File: src/rtl/axi_lite_pkg.sv
// axi_lite_pkg: shared FSM states, AXI response codes and default PROT for the AXI-Lite master bridge.
package axi_lite_pkg;
  typedef enum logic [1:0] {W_IDLE, W_SEND, W_RESP} write_state_t;
  typedef enum logic [1:0] {R_IDLE, R_ADDR, R_DATA} read_state_t;
  localparam logic [1:0] RESP_OKAY = 2'b00;
  localparam logic [1:0] RESP_EXOKAY = 2'b01;
  localparam logic [1:0] RESP_SLVERR = 2'b10;
  localparam logic [1:0] RESP_DECERR = 2'b11;
  localparam logic [2:0] PROT_DEFAULT = 3'b000;
  function automatic logic resp_err(input logic [1:0] r);
    return (r == RESP_SLVERR) || (r == RESP_DECERR);
  endfunction
endpackage

File: src/rtl/axi_lite_resp_timer.sv
// axi_lite_resp_timer: counts cycles waiting for a response and flags expiry at CYCLES-1.
module axi_lite_resp_timer #(
  parameter int CYCLES = 1024
) (
  input  logic clk,
  input  logic rst,
  input  logic active,
  input  logic resp,
  output logic expire
);
  localparam int CW = $clog2(CYCLES);
  logic [CW-1:0] cnt_q, cnt_d;
  always_comb begin
    cnt_d = (active && !resp) ? cnt_q + CW'(1) : '0;
    expire = active && !resp && (cnt_q == CW'(CYCLES - 1));
  end
  always_ff @(posedge clk) begin
    if (rst) cnt_q <= '0;
    else cnt_q <= cnt_d;
  end
endmodule

File: src/rtl/axi_lite_master_bridge.sv
// axi_lite_master_bridge: core request to AXI4-Lite master with independent read/write FSMs.
// Optional response timeout enabled by defining AXI_LITE_BRIDGE_TIMEOUT_EN.
module axi_lite_master_bridge
  import axi_lite_pkg::*;
#(
  parameter int ADDR_W = 32,
  parameter int DATA_W = 32,
  parameter logic [2:0] PROT = PROT_DEFAULT,
  parameter int TIMEOUT_CYCLES = 1024,
  localparam int STRB_W = DATA_W / 8
) (
  input  logic              ACLK,
  input  logic              ARESETn,
  input  logic              wr_req_valid,
  output logic              wr_req_ready,
  input  logic [ADDR_W-1:0] wr_addr,
  input  logic [DATA_W-1:0] wr_data,
  input  logic [STRB_W-1:0] wr_strb,
  output logic              wr_done,
  output logic              wr_err,
  input  logic              rd_req_valid,
  output logic              rd_req_ready,
  input  logic [ADDR_W-1:0] rd_addr,
  output logic              rd_rsp_valid,
  output logic [DATA_W-1:0] rd_rsp_data,
  output logic              rd_rsp_err,
  output logic [ADDR_W-1:0] AWADDR,
  output logic [2:0]        AWPROT,
  output logic              AWVALID,
  input  logic              AWREADY,
  output logic [DATA_W-1:0] WDATA,
  output logic [STRB_W-1:0] WSTRB,
  output logic              WVALID,
  input  logic              WREADY,
  input  logic [1:0]        BRESP,
  input  logic              BVALID,
  output logic              BREADY,
  output logic [ADDR_W-1:0] ARADDR,
  output logic [2:0]        ARPROT,
  output logic              ARVALID,
  input  logic              ARREADY,
  input  logic [DATA_W-1:0] RDATA,
  input  logic [1:0]        RRESP,
  input  logic              RVALID,
  output logic              RREADY
`ifdef AXI_LITE_BRIDGE_TIMEOUT_EN
  , output logic            timeout_seen
`endif
);
  if ((DATA_W != 32 && DATA_W != 64) || TIMEOUT_CYCLES < 2) begin : g_param_chk
    $error("axi_lite_master_bridge: illegal DATA_W or TIMEOUT_CYCLES");
  end
  write_state_t ws_q, ws_d;
  read_state_t rs_q, rs_d;
  logic aw_done_q, aw_done_d, w_done_q, w_done_d;
  logic [ADDR_W-1:0] aw_addr_q, aw_addr_d, ar_addr_q, ar_addr_d;
  logic [DATA_W-1:0] wdata_q, wdata_d, rd_rsp_data_q, rd_rsp_data_d;
  logic [STRB_W-1:0] wstrb_q, wstrb_d;
  logic wr_done_q, wr_done_d, wr_err_q, wr_err_d;
  logic rd_rsp_valid_q, rd_rsp_valid_d, rd_rsp_err_q, rd_rsp_err_d;
  logic wr_exp, rd_exp;
`ifdef AXI_LITE_BRIDGE_TIMEOUT_EN
  logic timeout_seen_q, timeout_seen_d;
  axi_lite_resp_timer #(.CYCLES(TIMEOUT_CYCLES)) u_wr_timer (
    .clk(ACLK), .rst(!ARESETn), .active(ws_q == W_RESP), .resp(BVALID), .expire(wr_exp)
  );
  axi_lite_resp_timer #(.CYCLES(TIMEOUT_CYCLES)) u_rd_timer (
    .clk(ACLK), .rst(!ARESETn), .active(rs_q == R_DATA), .resp(RVALID), .expire(rd_exp)
  );
  assign timeout_seen_d = timeout_seen_q | wr_exp | rd_exp;
  assign timeout_seen = timeout_seen_q;
  always_ff @(posedge ACLK) begin
    if (!ARESETn) timeout_seen_q <= 1'b0;
    else timeout_seen_q <= timeout_seen_d;
  end
`else
  assign wr_exp = 1'b0;
  assign rd_exp = 1'b0;
`endif
  always_comb begin
    ws_d = ws_q;
    aw_done_d = aw_done_q;
    w_done_d = w_done_q;
    aw_addr_d = aw_addr_q;
    wdata_d = wdata_q;
    wstrb_d = wstrb_q;
    wr_done_d = 1'b0;
    wr_err_d = 1'b0;
    case (ws_q)
      W_IDLE: if (wr_req_valid) begin
        ws_d = W_SEND;
        aw_done_d = 1'b0;
        w_done_d = 1'b0;
        aw_addr_d = wr_addr;
        wdata_d = wr_data;
        wstrb_d = wr_strb;
      end
      W_SEND: begin
        aw_done_d = aw_done_q | AWREADY;
        w_done_d = w_done_q | WREADY;
        ws_d = (aw_done_d && w_done_d) ? W_RESP : W_SEND;
      end
      W_RESP: if (BVALID || wr_exp) begin
        ws_d = W_IDLE;
        wr_done_d = 1'b1;
        wr_err_d = BVALID ? resp_err(BRESP) : 1'b1;
      end
      default: ws_d = W_IDLE;
    endcase
  end
  always_comb begin
    rs_d = rs_q;
    ar_addr_d = ar_addr_q;
    rd_rsp_data_d = rd_rsp_data_q;
    rd_rsp_valid_d = 1'b0;
    rd_rsp_err_d = 1'b0;
    case (rs_q)
      R_IDLE: if (rd_req_valid) begin
        rs_d = R_ADDR;
        ar_addr_d = rd_addr;
      end
      R_ADDR: rs_d = ARREADY ? R_DATA : R_ADDR;
      R_DATA: if (RVALID || rd_exp) begin
        rs_d = R_IDLE;
        rd_rsp_valid_d = 1'b1;
        rd_rsp_data_d = RVALID ? RDATA : '0;
        rd_rsp_err_d = RVALID ? resp_err(RRESP) : 1'b1;
      end
      default: rs_d = R_IDLE;
    endcase
  end
  always_ff @(posedge ACLK) begin
    if (!ARESETn) begin
      ws_q <= W_IDLE;
      rs_q <= R_IDLE;
      aw_done_q <= 1'b0;
      w_done_q <= 1'b0;
      aw_addr_q <= '0;
      wdata_q <= '0;
      wstrb_q <= '0;
      ar_addr_q <= '0;
      wr_done_q <= 1'b0;
      wr_err_q <= 1'b0;
      rd_rsp_valid_q <= 1'b0;
      rd_rsp_data_q <= '0;
      rd_rsp_err_q <= 1'b0;
    end else begin
      ws_q <= ws_d;
      rs_q <= rs_d;
      aw_done_q <= aw_done_d;
      w_done_q <= w_done_d;
      aw_addr_q <= aw_addr_d;
      wdata_q <= wdata_d;
      wstrb_q <= wstrb_d;
      ar_addr_q <= ar_addr_d;
      wr_done_q <= wr_done_d;
      wr_err_q <= wr_err_d;
      rd_rsp_valid_q <= rd_rsp_valid_d;
      rd_rsp_data_q <= rd_rsp_data_d;
      rd_rsp_err_q <= rd_rsp_err_d;
    end
  end
  assign wr_req_ready = ws_q == W_IDLE;
  assign rd_req_ready = rs_q == R_IDLE;
  assign AWVALID = (ws_q == W_SEND) && !aw_done_q;
  assign WVALID = (ws_q == W_SEND) && !w_done_q;
  assign BREADY = ws_q == W_RESP;
  assign ARVALID = rs_q == R_ADDR;
  assign RREADY = rs_q == R_DATA;
  assign AWADDR = aw_addr_q;
  assign WDATA = wdata_q;
  assign WSTRB = wstrb_q;
  assign ARADDR = ar_addr_q;
  assign AWPROT = PROT;
  assign ARPROT = PROT;
  assign wr_done = wr_done_q;
  assign wr_err = wr_err_q;
  assign rd_rsp_valid = rd_rsp_valid_q;
  assign rd_rsp_data = rd_rsp_data_q;
  assign rd_rsp_err = rd_rsp_err_q;
endmodule
File: config.mk
export PLATFORM = ihp-sg13g2
export DESIGN_NAME = axi_lite_master_bridge
export DESIGN_NICKNAME = d
export VERILOG_FILES = /design/src/rtl/axi_lite_pkg.sv /design/src/rtl/axi_lite_resp_timer.sv /design/src/rtl/axi_lite_master_bridge.sv
export SDC_FILE = /design/constraint.sdc
export NUM_CORES = 1
export LEC_CHECK = 0
export BUFFER_PORTS_ARGS = -buffer_cell sg13g2_buf_2
export CAP_MARGIN = 20
export CELL_PAD_IN_SITES_DETAIL_PLACEMENT = 1
export CELL_PAD_IN_SITES_GLOBAL_PLACEMENT = 1
export CORE_MARGIN = 20
export CORE_UTILIZATION = 42
export CTS_CLUSTER_SIZE = 5
export DETAILED_ROUTE_END_ITERATION = 10
export PLACE_DENSITY_LB_ADDON = 0.1
export SETUP_SLACK_MARGIN = 0.02
export SYNTH_ARGS = -nofsm -noshare
export SYNTH_HDL_FRONTEND = slang
export SYNTH_SLANG_ARGS = --single-unit
File: constraint.sdc
create_clock -name ACLK -period 1.72 [get_ports ACLK]
set_input_delay 0.086 -clock ACLK [delete_from_list [all_inputs] [get_ports ACLK]]
set_output_delay 0.086 -clock ACLK [all_outputs]
set_load 0.01 [all_outputs]
-- Word level (Yosys, flattened, before mapping)
Cells that the tools add are included.
- register bits: 142
- output and inout port bits: 149
- logic and storage cells: 60
- eq/ne operators: 12
- muxes and demuxes: 13
- bitwise operators: 2
- reduce and logical (&&, ||, !) cells: 20
- operators by type and width (operator ; count):
    $reduce_and A2 Y1 ; 8
    $eq A2 B2 Y1 const B ; 6
    $mux W2 ; 6
    $pmux W2 S3 ; 2
    $ne A2 B2 Y1 const B ; 4
    $reduce_and A3 Y1 ; 2
    $eq A2 B1 Y1 const B ; 2
    $logic_not A2 Y1 ; 2
    $pmux W1 S2 ; 2
    $logic_and A1 B1 Y1 ; 3
    $mux W1 ; 3
    $logic_not A1 Y1 ; 2
    $logic_or A1 B1 Y1 ; 2
    $or A1 B1 Y1 ; 2
    $reduce_bool A2 Y1 ; 1

-- Depth between registers and ports, before layout
Gate-level depths: netlist of run 1.
- depth in word-level cells: 4
- depth in mapped cells: 6
- gate-level depth less buffers: 3

-- Worst setup path before layout of run 1
No wires, ideal clock.
- path type: flip-flop to flip-flop
- start point: register ws_q[1]
- end point: register wdata_q[11], in the netlist WDATA[11]
- setup time: 0.122 ns
- data arrival time: 0.766 ns
- data required time: 1.598 ns
- setup slack: 0.833 ns
- stages on the path, launching flop included: 7
- path buffers: 3
- cells stage by stage: dfrbpq_1 > nand2b_2 > nor2_2 > buf_8 > buf_16 > buf_16 > mux2_1
- cells in the longest elaborated chain, start to end: 2
- RTL lines (element ; RTL line ; RTL):
    start: declaration ; axi_lite_master_bridge.sv:53 ; write_state_t ws_q, ws_d;
    start signal: assignment ; axi_lite_master_bridge.sv:148 ; ws_q <= ws_d;
    $logic_not A2 Y1 ; axi_lite_master_bridge.sv:89 ; case (ws_q)
    $reduce_and A2 Y1 (no line) ; -- ;
    end signal: assignment ; axi_lite_master_bridge.sv:153 ; wdata_q <= wdata_d;
    end: declaration ; axi_lite_master_bridge.sv:57 ; logic [DATA_W-1:0] wdata_q, wdata_d, rd_rsp_data_q, rd_rsp_data_d;
No other way between the ends.
A chain may end at the register's enable or synchronous reset.

-- Worst setup path after layout of run 1
- start point: register rs_q[1]
- end point: register rd_rsp_data_q[16], in the netlist rd_rsp_data[16]
- cells in the longest elaborated chain, start to end: 2
- RTL lines (element ; RTL line ; RTL):
    start: declaration ; axi_lite_master_bridge.sv:54 ; read_state_t rs_q, rs_d;
    start signal: assignment ; axi_lite_master_bridge.sv:149 ; rs_q <= rs_d;
    $eq A2 B2 Y1 ; axi_lite_master_bridge.sv:117 ; case (rs_q)
    $reduce_and A2 Y1 (no line) ; -- ;
    end signal: assignment ; axi_lite_master_bridge.sv:159 ; rd_rsp_data_q <= rd_rsp_data_d;
    end: declaration ; axi_lite_master_bridge.sv:57 ;
No other way between the ends.

==> metrics list, run 1 <==
- Pwr Total: 9943 uW
* H-tree depth reported by CTS: 5
- Commonest non-fill, non-tap cell in the layout: sg13g2_buf_2
* Setup slack of the most critical reg-to-reg path: 180 ps
* Number of max-cap violations: 0
- Number of primary I/O pins: 294
- Clock-pin slew was measured on the worst setup and hold paths at 20 ps.
- Data arrives at the worst endpoint at 1760 ps.
- CTS tree: built
* Die boundary width: 211.6 um
- In this run, distinct cell masters in the synthesized netlist total 27.
- Kind of path behind the tightest hold check: input pin to register
- Worst Setup End Kind: register
- Detailed routing inserted a total of 7,145 vias.
* Count of buffers from port buffering: 285
* Number of global-route vias before repair: 7,646
* Worst-case reg-to-reg path depth: 6
- Max Fclk: 0.6508 GHz
- Mean cell area of the mapped netlist: 19.19 um^2
- Entering global routing, the biggest net connects 17 pins.
- TritonCTS created 49 clock buffers.
- R2R Path End: rd_rsp_data[16]$_SDFFE_PN0P_
* Length of the first detailed-routing pass in iterations: 4
- Global route total overflow: 0
- At the end of routability-driven placement, the weighted congestion stood at 0.5984.
- The floorplan step set the die height to 211.6 um.
- Avg Vias per Cell: 5.454
- Final Hold Fails: 0
- Final WS setup: 183.4 ps
- The count of nets left with antenna violations once routing finished came out at 0.
- The worst pin sits at a relative slew slack of 85.14%.
- Clock Tree Buf Depth: 3
- Maximum ir drop on the vdd rail: 6.693 mV
* Crit path time final: 1537 ps
- After synthesis, the cell types taking the most area are sg13g2_dfrbpq_1 56%, sg13g2_and2_1 10%, sg13g2_mux2_1 8.8%.
* Root Buffer: sg13g2_buf_8
* Warnings from Yosys: 1
- Largest area contributor in the netlist: sg13g2_dfrbpq_1
- The first routing iteration left 420 violations.
* Fraction of synthesized cell area taken by the top area cell type: 56.27%
- RSZ-0062 raised after global routing: no
- The worst setup path is launched from a register.
- Largest fanout of any net on the critical path: 8
- Of the cells placed in the final design, the portion with a size suffix greater than 1 is 27.18%.
- For this block, the routed nets add up to 43.42 mm of wire.
* Cell count after synthesis: 644
- Summed over all cells, the static leakage comes to 0.5710 uW.
- For the final database, setup skew stands at 28.75 ps.
* Outcome: complete, but fails checks
- Number of diodes added for antenna fixing: 0
* Endpoint required time on the critical path: 1950 ps
- Placeable core area: 0.02850 mm^2
* Final setup viols: 0
* Layout overhead on the synthesized area: 60.46%
- Die area: 0.04476 mm^2
* Average routed wire per standard cell: 33.15 um
* Critical path class: register to register
* Instance count after placement with tap cells included: 1,097
- Violations in the final reports: fanout limit
- After synthesis, flip-flops and latches occupy 56.27% of the total area.
* Fraction of the cycle the final worst path needs: 89.34%
* Most frequent cells in the layout: 292 x sg13g2_buf_2, 150 x sg13g2_dlygate4sd3_1, 142 x sg13g2_dfrbpq_1, 142 x sg13g2_tiehi, 140 x sg13g2_and2_1
- Counting instances, the worst hold path has a depth of 4.
- The number of pins with negative max-slew slack in the final report is 0.
- Startpoint of the worst register-to-register path: rs_q[1]$_SDFFE_PN0P_
- Estimated wirelength of the detail-placed design: 26.12 mm
- Clock latency reported for the late side of the worst-skew pair: 390 ps
* Power density over cell area: 501.3 mW/mm^2
- For this run, design rule violations remaining after detail routing come to 0.
- Row generation in the floorplan step produced 44 rows.
- Synthesized cell area: 0.01236 mm^2
- Tap insertion was completed with 0 tapcells.
- Prior to clock tree synthesis, the placed netlist has a worst setup slack of 392.1 ps.
- Net count, final: 1,443
- Across every metal layer, demand over resource in global routing totals 12.71%.
- # clock sinks: 142
- Tightest Pin Transition: 372.6 ps
- In this run the most critical hold path is launched from ARESETn.
- The number of max-fanout violations in the final report is 1.
* Number of register bits inferred by synthesis: 142
- The initial antenna violation count came to 0.
* Terminating pin of the worst hold path: w_done_q$_SDFFE_PN0P_
* Effective utilization at floorplan: 43.37%
- Layout Cells excl Fill: 1,310
- Wire length of the first global-routing pass: 62.99 mm
* Aggregate negative setup slack: 0 ps
==> synth_stat cells <==
cell / count
sg13g2_and2_1: 140
sg13g2_nand4_1: 32
sg13g2_mux2_2: 8
sg13g2_or3_2: 1
sg13g2_inv_2: 1
sg13g2_tielo: 1
sg13g2_buf_1: 28
sg13g2_nand2b_1: 3
sg13g2_nand2b_2: 1
sg13g2_nand2_1: 66
sg13g2_nor2b_1: 3
sg13g2_buf_2: 16
sg13g2_nor4_1: 2
sg13g2_mux2_1: 60
sg13g2_inv_1: 1
sg13g2_nor2_1: 9
sg13g2_dfrbpq_1: 142
sg13g2_buf_4: 4
sg13g2_and3_1: 1
sg13g2_tiehi: 1
sg13g2_nand3b_1: 1
sg13g2_buf_16: 3
sg13g2_nor2_2: 1
sg13g2_o21ai_1: 35
sg13g2_nand3_1: 34
sg13g2_a21oi_1: 36
sg13g2_buf_8: 14
==> cells by family (layout without fill, tap and decap cells) <==
kind of cell / count (synthesis) / after routing / synth area share [%]
DFF: 142 / 142 / 56.27
muxes: 68 / 68 / 10.10
buffers and inverters: 67 / 587 / 7.163
AOI/OAI and AO/OA: 71 / 71 / 5.211
other: 2 / 148 / 0.1174
and+or+nand+nor: 294 / 294 / 21.14
==> per-layer routing <==
metal	wire, um	global-route usage (%)	vias to the layer above
Metal5	0	0	-
Metal2	24920	35.06	3531
Metal1	-	-	3445
Metal3	17540	17.73	169
Metal4	961	0.06927	0
==> worst max-delay path, stage by stage (launching register included) <==
cell                  delay, ps
sg13g2_dfrbpq_1             240
sg13g2_nor2b_2              230
sg13g2_buf_2                190
sg13g2_buf_2                160
sg13g2_nand3_1              100
sg13g2_dlygate4sd3_1        400
sg13g2_a21oi_1               80
==> power breakdown <==
group | switching [uW] | total, uW | internal [uW]
clock network | 1330 | 4120 | 2780
registers | 73.5 | 4780 | 4700
logic | 486 | 1050 | 562
==> per-stage QoR <==
stage | hold WS, ps | utilization, % | cell area, um^2
2_1_floorplan | 172.5 | - | 13420
3_3_place_gp | 238.3 | 55.44 | 15800
5_1_grt | 99.18 | 69.60 | 19840
6_report | 109.8 | 69.60 | 19840
3_5_place_dp | 238.2 | 55.44 | 15800
4_1_cts | 77.10 | 69.58 | 19830
==> sequential cells by signal, indices dropped and copies added, names as in the netlist, 2 cells and up <==
signal	count
rd_rsp_data	32
ARADDR	32
rs_q	2
WDATA	32
WSTRB	4
AWADDR	32
ws_q	2
==> area by class of cell <==
cell class                      count  area (um^2)
Sequential cell                   142         6956
Clock inverter                     14        76.20
Tie cell                          148         1074
Timing Repair Buffer              522         5703
Fill cell                        1772         8666
Multi-Input combinational cell    433         4509
Clock buffer                       49         1504
Inverter                            2        12.70
==> how the worst max path moves through the flow <==
stage	start	endpoint	slack, ps	cells past startpoint
final	rs_q[1]$_SDFFE_PN0P_	rd_rsp_data[16]$_SDFFE_PN0P_	180	6
after global routing	rs_q[1]$_SDFFE_PN0P_	rd_rsp_data[11]$_SDFFE_PN0P_	100	6
after CTS	rs_q[1]$_SDFFE_PN0P_	rd_rsp_data[13]$_SDFFE_PN0P_	120	6
after detailed placement	ws_q[1]$_SDFFE_PN0P_	AWADDR[2]$_SDFFE_PN0P_	390	5
after global placement	ws_q[1]$_SDFFE_PN0P_	AWADDR[2]$_SDFFE_PN0P_	400	5
after floorplan	ws_q[1]$_SDFFE_PN0P_	WDATA[11]$_SDFFE_PN0P_	830	6
==> what timing repair did <==
item / CTS / global route
hold endpoints to repair: 141 / 0
resized for setup: 0 / 1
setup buffers: 0 / 0
hold buffers: 150 / 0
setup endpoints to repair: 0 / 5
Power figures use the tool's default switching activity.
==> run 2: changes to the inputs <==
--- a/config.mk
+++ b/config.mk
@@ -10,7 +10,8 @@
 export CELL_PAD_IN_SITES_DETAIL_PLACEMENT = 1
 export CELL_PAD_IN_SITES_GLOBAL_PLACEMENT = 1
 export CORE_MARGIN = 20
-export CORE_UTILIZATION = 42
+export CORE_UTILIZATION = 43
+export CTS_BUF_LIST = sg13g2_buf_4
 export CTS_CLUSTER_SIZE = 5
 export DETAILED_ROUTE_END_ITERATION = 10
 export PLACE_DENSITY_LB_ADDON = 0.1
==> run 2 against run 1 <==
  * The run still ends with fanout limit unresolved
  * Non-clock buffer count shrank 15
  * Sequential share of layout area grew 1.9 points
  * Critical endpoint is now rd_rsp_data[11]$_SDFFE_PN0P_
  * Count of clock-buffer cells in the layout is the same
  * Critical path type unchanged
  * Worst setup slack gained 27 ps
  * Critical path depth shrank 1
==> metrics list, run 2 (synthesis gave the netlist of run 1 again) <==
- Outcome: complete, but fails checks (unchanged)
- Violations in the final reports: fanout limit (unchanged)
- The slew at the pin closest to its max-slew limit came to 228.2 ps (was 372.6 ps).
- The logic depth of the worst register-to-register path was 5 (was 6).
- The terminus of the critical flop-to-flop path is rd_rsp_data[11]$_SDFFE_PN0P_ (was rd_rsp_data[16]$_SDFFE_PN0P_).
* Startpoint types: register (unchanged)
- Startpoint of the worst register-to-register path: rs_q[1]$_SDFFE_PN0P_ (unchanged)
- Crit path time final: 1510 ps (was 1537 ps)
* Post-CTS Setup Repair Bufs: 0 (unchanged)
* Fraction of the cycle the final worst path needs: 87.78% (was 89.34%)
* Wire length of the first global-routing pass: 59.59 mm (was 62.99 mm)
* DRC violation total after the first TritonRoute iteration: 333 (was 420)
- Pwr Total: 7771 uW (was 9943 uW)
- Cells traversed along the worst timing path: nor2b_2 > buf_1 > nand3_1 > dlygate4sd3_1 > a21oi_1 (was nor2b_2 > buf_2 > buf_2 > nand3_1 > dlygate4sd3_1 > a21oi_1).
- Placement-stage worst setup slack: 406.2 ps (was 392.1 ps)
* Gpl congestion: 0.6019 (was 0.5984)
- Count of buffers from port buffering: 285 (unchanged)
- Critical path arrival: 1760 ps (about the same)
- Global-route usage over all layers: 12.20% (was 12.71%)
- The remaining global-route overflow was 0 (unchanged).
- Number of routed nets with antenna violations: 0 (unchanged)
- The critical-path cell with the highest stage delay is sg13g2_dlygate4sd3_1 (unchanged).
- The number of pins with negative max-slew slack in the final report is 0 (unchanged).
* Metal2 WL: 22.89 mm (was 24.92 mm)
- The via count normalized by instance count was 5.246 (was 5.454).
* Number of instances on the worst hold path: 4 (unchanged)
- Number of max-cap violations: 0 (unchanged)
* Number of diodes added for antenna fixing: 0 (unchanged)
* Layout overhead on the synthesized area: 52.40% (was 60.46%)
* Metal3 Wirelength: 16.54 mm (was 17.54 mm)
- CTS tree: built (unchanged)
- The routed length on Metal4 was 739 um (was 961 um).
- The capturing element type of the critical path is a register (unchanged).
- Critical path class: register to register (unchanged)
- Number of primary I/O pins: 294 (unchanged)
- Largest fanout of any net on the critical path: 8 (unchanged)
- The number of CTS-inserted buffers came to 49 (unchanged).
* Floorplan row count: 44 (unchanged)
- The setup slack of the worst register-to-register path came to 210 ps (was 180 ps).
* Number of global-route vias before repair: 7,378 (was 7,646)
- Final Hold Fails: 0 (unchanged)
* Net count, final: 1,428 (was 1,443)
- The starting density of the core was 43.99% (was 43.37%).
* Total number of vias: 6,794 (was 7,145)
- The origin of the worst min-delay path was RVALID (was ARESETn).
- The classification of the worst-slack hold path is input pin to register (unchanged).
- Die boundary width: 209.6 um (was 211.6 um)
- Max Fclk: 0.6623 GHz (was 0.6508 GHz)
* Number of filler cells placed in the layout: 1,788 (was 1,772)
- # clock sinks: 142 (unchanged)
* Estimated wirelength of the detail-placed design: 26.26 mm (was 26.12 mm)
* Power density over cell area: 412.5 mW/mm^2 (was 501.3 mW/mm^2)
- The number of tap instances came to 0 (unchanged).
* Length of the first detailed-routing pass in iterations: 4 (unchanged)
* Worst slew margin: 90.90% (was 85.14%)
* Worst stage delay on the critical path: 420 ps (was 400 ps)
* Hold slack final: 56.72 ps (was 109.8 ps)
- Clock latency reported for the late side of the worst-skew pair: 400 ps (was 390 ps)
* Pins over their fanout limit: 1 (unchanged)
* Register clock-pin slew on the reported worst setup and hold paths: 40 ps (was 20 ps)
- H-tree depth reported by CTS: 5 (unchanged)
* Maximum ir drop on the vdd rail: 5.035 mV (was 6.693 mV)
* Proportion of layout cells with a drive suffix above 1: 27.03% (was 27.18%)
* Final WS setup: 210.2 ps (was 183.4 ps)
* Most frequent cells in the layout: 288 x sg13g2_buf_2, 143 x sg13g2_dlygate4sd3_1, 142 x sg13g2_dfrbpq_1, 142 x sg13g2_tiehi, 140 x sg13g2_and2_1 (was 292 x sg13g2_buf_2, 150 x sg13g2_dlygate4sd3_1, 142 x sg13g2_dfrbpq_1, 142 x sg13g2_tiehi, 140 x sg13g2_and2_1)
* Clock Tree Buf Depth: 3 (unchanged)
- The initial antenna violation count was 0 (unchanged).
- The pin count of the biggest net entering global routing was 17 (unchanged).
* Die area: 0.04391 mm^2 (was 0.04476 mm^2)
- Root Buffer: sg13g2_buf_4 (was sg13g2_buf_8)
- The worst hold path endpoint was rd_rsp_data[25]$_SDFFE_PN0P_ (was w_done_q$_SDFFE_PN0P_).
- Placeable core area: 0.02810 mm^2 (was 0.02850 mm^2)
- LEAKAGE: 0.5852 uW (was 0.5710 uW)
- Layout Skew: 13.39 ps (was 28.75 ps)
* Aggregate negative setup slack: 0 ps (unchanged)
- DRC Markers: 0 (unchanged)
* Final setup viols: 0 (unchanged)
- The final routed wire length divided by cell count was 31.04 um (was 33.15 um).
* Height of the die: 209.6 um (was 211.6 um)
- The worst endpoint required time was 1970 ps (was 1950 ps).
* RSZ-0062 raised after global routing: no (unchanged)
- The most common library cell in the layout ignoring fill and taps is sg13g2_buf_2 (unchanged).
* Post-detailed-routing wire length: 40.20 mm (was 43.42 mm)
-- run 2: changes by cell type in the layout (fill, tap and decap cells not counted) --
cell and change:
sg13g2_buf_4 +48, sg13g2_buf_8 -34, sg13g2_buf_16 -16, sg13g2_dlygate4sd3_1 -7, sg13g2_buf_2 -4, sg13g2_buf_1 -2
-- run 2: worst max-delay path by stage --
| stage | endpoint | from | slack, ps |
|---|---|---|---|
| floorplan | WDATA[11]$_SDFFE_PN0P_ | ws_q[1]$_SDFFE_PN0P_ | 830 |
| global placement | AWADDR[2]$_SDFFE_PN0P_ | ws_q[1]$_SDFFE_PN0P_ | 420 |
| detailed placement | AWADDR[2]$_SDFFE_PN0P_ | ws_q[1]$_SDFFE_PN0P_ | 410 |
| CTS | rd_rsp_data[11]$_SDFFE_PN0P_ | rs_q[1]$_SDFFE_PN0P_ | 220 |
| global route | rd_rsp_data[11]$_SDFFE_PN0P_ | rs_q[1]$_SDFFE_PN0P_ | 160 |
| finish | rd_rsp_data[11]$_SDFFE_PN0P_ | rs_q[1]$_SDFFE_PN0P_ | 210 |
-- run 2: per-stage QoR --
| step | cells | instance area (um^2) | util [%] |
|---|---|---|---|
| floorplan | 790 | 13420 | - |
| global placement | 1089 | 15710 | 55.91 |
| detailed placement | 1089 | 15710 | 55.91 |
| CTS | 1295 | 18840 | 67.03 |
| global route | 1295 | 18840 | 67.04 |
| finish | 1295 | 18840 | 67.04 |
-- run 2: power by group --
part	internal [uW]	total [uW]	switching, uW
Combinational	551	1020	469
Clock	1060	1990	930
Sequential	4690	4760	68.3
Total	6300	7770	1470
-- run 2: cell type report --
type | count | area [um^2] | share of cell area, %
Tie cell | 148 | 1074 | 5.702
Clock inverter | 14 | 76.20 | 0.4045
Sequential cell | 142 | 6956 | 36.93
Timing Repair Buffer | 507 | 5499 | 29.19
Inverter | 2 | 12.70 | 0.06742
Multi-Input combinational cell | 433 | 4509 | 23.93
Clock buffer | 49 | 711.2 | 3.775
-- run 2: critical path: cells and delay by family, from the launching register on --
family	cells	cell delay, ps
AOI/OAI and AO/OA	1	120
buffers and inverters	2	640
DFF	1	240
and+or+nand+nor	2	370
-- run 2: repair_timing --
item	4_1_cts	5_1_grt
endpoints found under the setup margin	0	1
endpoints found under the hold margin	141	0
hold buffers	143	0
resized for setup	0	1
-- run 2: routing by layer --
metal | share of wire, % | global-route usage (%) | vias to the layer above
Metal1 | - | - | 3421
Metal2 | 57 | 32.70 | 3241
Metal3 | 41 | 17.55 | 126
Metal4 | 1.8 | 0.3315 | 6
Metal5 | 0.065 | 0 | -
==> run 3: changes to the inputs <==
--- a/config.mk
+++ b/config.mk
@@ -10,7 +10,7 @@
 export CELL_PAD_IN_SITES_DETAIL_PLACEMENT = 1
 export CELL_PAD_IN_SITES_GLOBAL_PLACEMENT = 1
 export CORE_MARGIN = 20
-export CORE_UTILIZATION = 43
+export CORE_UTILIZATION = 40
 export CTS_BUF_LIST = sg13g2_buf_4
 export CTS_CLUSTER_SIZE = 5
 export DETAILED_ROUTE_END_ITERATION = 10
==> constraint.sdc (replaced) <==
create_clock -name ACLK -period 1.7 [get_ports ACLK]
set_input_delay 0.085 -clock ACLK [delete_from_list [all_inputs] [get_ports ACLK]]
set_output_delay 0.085 -clock ACLK [all_outputs]
set_load 0.01 [all_outputs]
==> run 3 against run 2 <==
  * The run still ends with fanout limit unresolved
  * Sequential power grew 1%
  * Via count fell by 0.50%
  * Register-to-register slack better by 30 ps
  * Critical path depth is 1 higher
  * Clock skew shrank 2.0 ps
  * Routed wire length shrank 1.3%
  * Count of clock-buffer cells in the layout did not move
  * Clock power barely moved
  * Design area rose by 1.1%
  * Worst setup slack better by 27 ps
  * Critical path type unchanged
  * Critical endpoint is now ARADDR[28]$_SDFFE_PN0P_
  * Largest power group unchanged
==> metrics list, run 3 (synthesis gave the netlist of run 1 again) <==
- Outcome: complete, but fails checks (unchanged)
* Violations in the final reports: fanout limit (unchanged)
- Clock latency reported for the late side of the worst-skew pair: 400 ps (about the same)
- The slew at the pin closest to its max-slew limit is 325.4 ps (was 228.2 ps).
- Net count, final: 1,444 (was 1,428)
* # clock sinks: 142 (unchanged)
- Length of the first detailed-routing pass in iterations: 4 (unchanged)
- The number of tap instances came to 0 (unchanged).
- The final weighted congestion in routability-driven placement is 0.5951 (was 0.6019).
- The most common library cell in the layout ignoring fill and taps was sg13g2_buf_2 (unchanged).
- Layout Skew: 11.35 ps (was 13.39 ps)
* Die area: 0.04657 mm^2 (was 0.04391 mm^2)
- The internal cell power is 6392 uW (was 6303 uW).
- The worst setup slack after placement was 461.1 ps (was 406.2 ps).
- Startpoint types: register (unchanged)
- The count of standard-cell rows is 45 (was 44).
- The power share of the sequential group was 61.1% (was 61.2%).
- LEAKAGE: 0.6836 uW (was 0.5852 uW)
* Number of diodes added for antenna fixing: 0 (unchanged)
- The proportion of total power due to net switching was 18.80% (was 18.88%).
- Fraction of the cycle the final worst path needs: 86.02% (was 87.78%)
- Combinational group share of total power: 13.2% (was 13.1%)
- The classification of the worst-slack hold path is input pin to register (unchanged).
- The proportion of power drawn by the clock network came to 25.7% (about the same).
* Clock Tree Buf Depth: 3 (unchanged)
* Aggregate negative setup slack: 0 ps (unchanged)
* R2R Path End: ARADDR[28]$_SDFFE_PN0P_ (was rd_rsp_data[11]$_SDFFE_PN0P_)
* Root Buffer: sg13g2_buf_4 (unchanged)
- The share of cells above drive strength 1 is 27.15% (was 27.03%).
* Effective utilization at floorplan: 41.48% (was 43.99%)
* Post-detailed-routing wire length: 39.68 mm (was 40.20 mm)
- The number of max-fanout violations in the final report is 1 (unchanged).
- Critical path arrival: 1710 ps (was 1760 ps)
* Count of buffers from port buffering: 285 (unchanged)
- The number of CTS-inserted buffers is 49 (unchanged).
- Hold slack final: 71.04 ps (was 56.72 ps)
- Max Fclk: 0.6838 GHz (was 0.6623 GHz)
- The category of the most critical setup path is register to register (unchanged).
- The final routed wire length divided by cell count is 30.27 um (was 31.04 um).
* Post-CTS resize count: 0 (unchanged)
- The number of hold violations in the final report was 0 (unchanged).
- RSZ-0062 raised after global routing: no (unchanged)
- Avg Vias per Cell: 5.156 (was 5.246)
* Number of max-cap violations: 0 (unchanged)
- Estimated wirelength of the detail-placed design: 26.42 mm (was 26.26 mm)
* Metal2 WL: 22.27 mm (was 22.89 mm)
- The filler-free cell count of the finished design is 1,311 (was 1,295).
- The vertical die dimension was 215.8 um (was 209.6 um).
- Worst slew margin: 87.02% (was 90.90%)
- The die width came to 215.8 um (was 209.6 um).
* Instance count after placement with tap cells included: 1,097 (was 1,089)
- The reported net switching power was 1480 uW (was 1467 uW).
- Metal3 Wirelength: 16.49 mm (was 16.54 mm)
- The capturing element type of the critical path is a register (unchanged).
- The number of buffers added to fix hold violations after cts was 151 (was 143).
- Most frequent cells in the layout: 294 x sg13g2_buf_2, 151 x sg13g2_dlygate4sd3_1, 142 x sg13g2_dfrbpq_1, 142 x sg13g2_tiehi, 140 x sg13g2_and2_1 (was 288 x sg13g2_buf_2, 143 x sg13g2_dlygate4sd3_1, 142 x sg13g2_dfrbpq_1, 142 x sg13g2_tiehi, 140 x sg13g2_and2_1).
- Total number of vias: 6,760 (was 6,794)
- Largest fanout of any net on the critical path: 7 (was 8)
- The worst voltage drop across the vdd grid is 5.638 mV (was 5.035 mV).
* CP Capture Point: ARADDR[28]$_SDFFE_PN0P_ (was rd_rsp_data[11]$_SDFFE_PN0P_)
- Startpoint of the worst register-to-register path: rs_q[1]$_SDFFE_PN0P_ (unchanged)
- The number of H-tree levels was 5 (unchanged).
- CTS tree: built (unchanged)
- Number of primary I/O pins: 294 (unchanged)
* Register clock-pin slew on the reported worst setup and hold paths: 40 ps (about the same)
- Launch point of the critical path: rs_q[1]$_SDFFE_PN0P_ (unchanged)
* Number of antenna violations at the first check in global routing: 0 (unchanged)
* Endpoint required time on the critical path: 1940 ps (was 1970 ps)
- The total power per unit cell area is 413.2 mW/mm^2 (was 412.5 mW/mm^2).
* DRC violation total after the first TritonRoute iteration: 310 (was 333)
* Crit path time final: 1462 ps (was 1510 ps)
- The aggregate global-route resource usage was 11.22% (was 12.20%).
* Pwr Total: 7872 uW (was 7771 uW)
- Post-CTS Setup Repair Bufs: 0 (unchanged)
* Number of routed nets with antenna violations: 0 (unchanged)
* Global route total overflow: 0 (unchanged)
* Worst-case reg-to-reg path depth: 6 (was 5)
* Final setup viols: 0 (unchanged)
- The synthesis-to-layout area growth is 54.12% (was 52.40%).
- DRC Markers: 0 (unchanged)
- The routed length on Metal4 was 911 um (was 739 um).
- The number of pins with negative max-slew slack in the final report is 0 (unchanged).
- The setup slack of the worst register-to-register path was 240 ps (was 210 ps).
* Placeable core area: 0.02980 mm^2 (was 0.02810 mm^2)
- Pin count of the biggest net entering global routing: 17 (unchanged)
* Wire length of the first global-routing pass: 57.87 mm (was 59.59 mm)
- Number of global-route vias before repair: 7,339 (was 7,378)
* Final WS setup: 237.6 ps (was 210.2 ps)
## run 3: worst min path at each step
stage	start	endpoint	slack (ps)	cells past startpoint
after floorplan	RRESP[1]	rd_rsp_err$_SDFF_PN0_	170	1
after global placement	RRESP[1]	rd_rsp_err$_SDFF_PN0_	240	2
after detailed placement	BRESP[1]	wr_err$_SDFF_PN0_	240	2
after CTS	rd_req_valid	ARADDR[21]$_SDFFE_PN0P_	50	4
after global routing	RVALID	rd_rsp_data[24]$_SDFFE_PN0P_	50	4
final	ARESETn	AWADDR[12]$_SDFFE_PN0P_	70	3
## run 3: area by class of cell
type / count / area, um^2
clock buffer: 49 / 711.2
timing repair buffer: 523 / 5715
inverter: 2 / 12.70
tie: 148 / 1074
multi-input combinational: 433 / 4505
clock inverter: 14 / 76.20
fill: 1932 / 10750
sequential: 142 / 6956
## run 3: routing by layer
metal	vias up	share of wire, %	track usage [%]
Metal1	3445	-	-
Metal2	3206	56	30.14
Metal3	109	42	16.15
Metal4	0	2.3	0.1341
Metal5	-	0	0
## run 3: critical path: stages (launching register included)
cell	delay [ps]
sg13g2_dfrbpq_1	220
sg13g2_nor2_1	100
sg13g2_buf_1	190
sg13g2_buf_1	180
sg13g2_nand4_1	140
sg13g2_dlygate4sd3_1	410
sg13g2_o21ai_1	70
## run 3: through the flow
stage / util, % / instance area (um^2)
6_report: 63.93 / 19050
5_1_grt: 63.93 / 19050
4_1_cts: 63.93 / 19050
3_3_place_gp: 53.01 / 15800
2_1_floorplan: - / 13420
3_5_place_dp: 53.01 / 15800
## run 3: power by group through the flow
stage,Combinational [uW],Sequential [uW],Clock (uW)
after detailed placement,786,4860,0
after global routing,1120,4820,2220
after global placement,775,4850,0
after CTS,1010,4810,2040
final,1040,4810,2020
after floorplan,456,4880,0
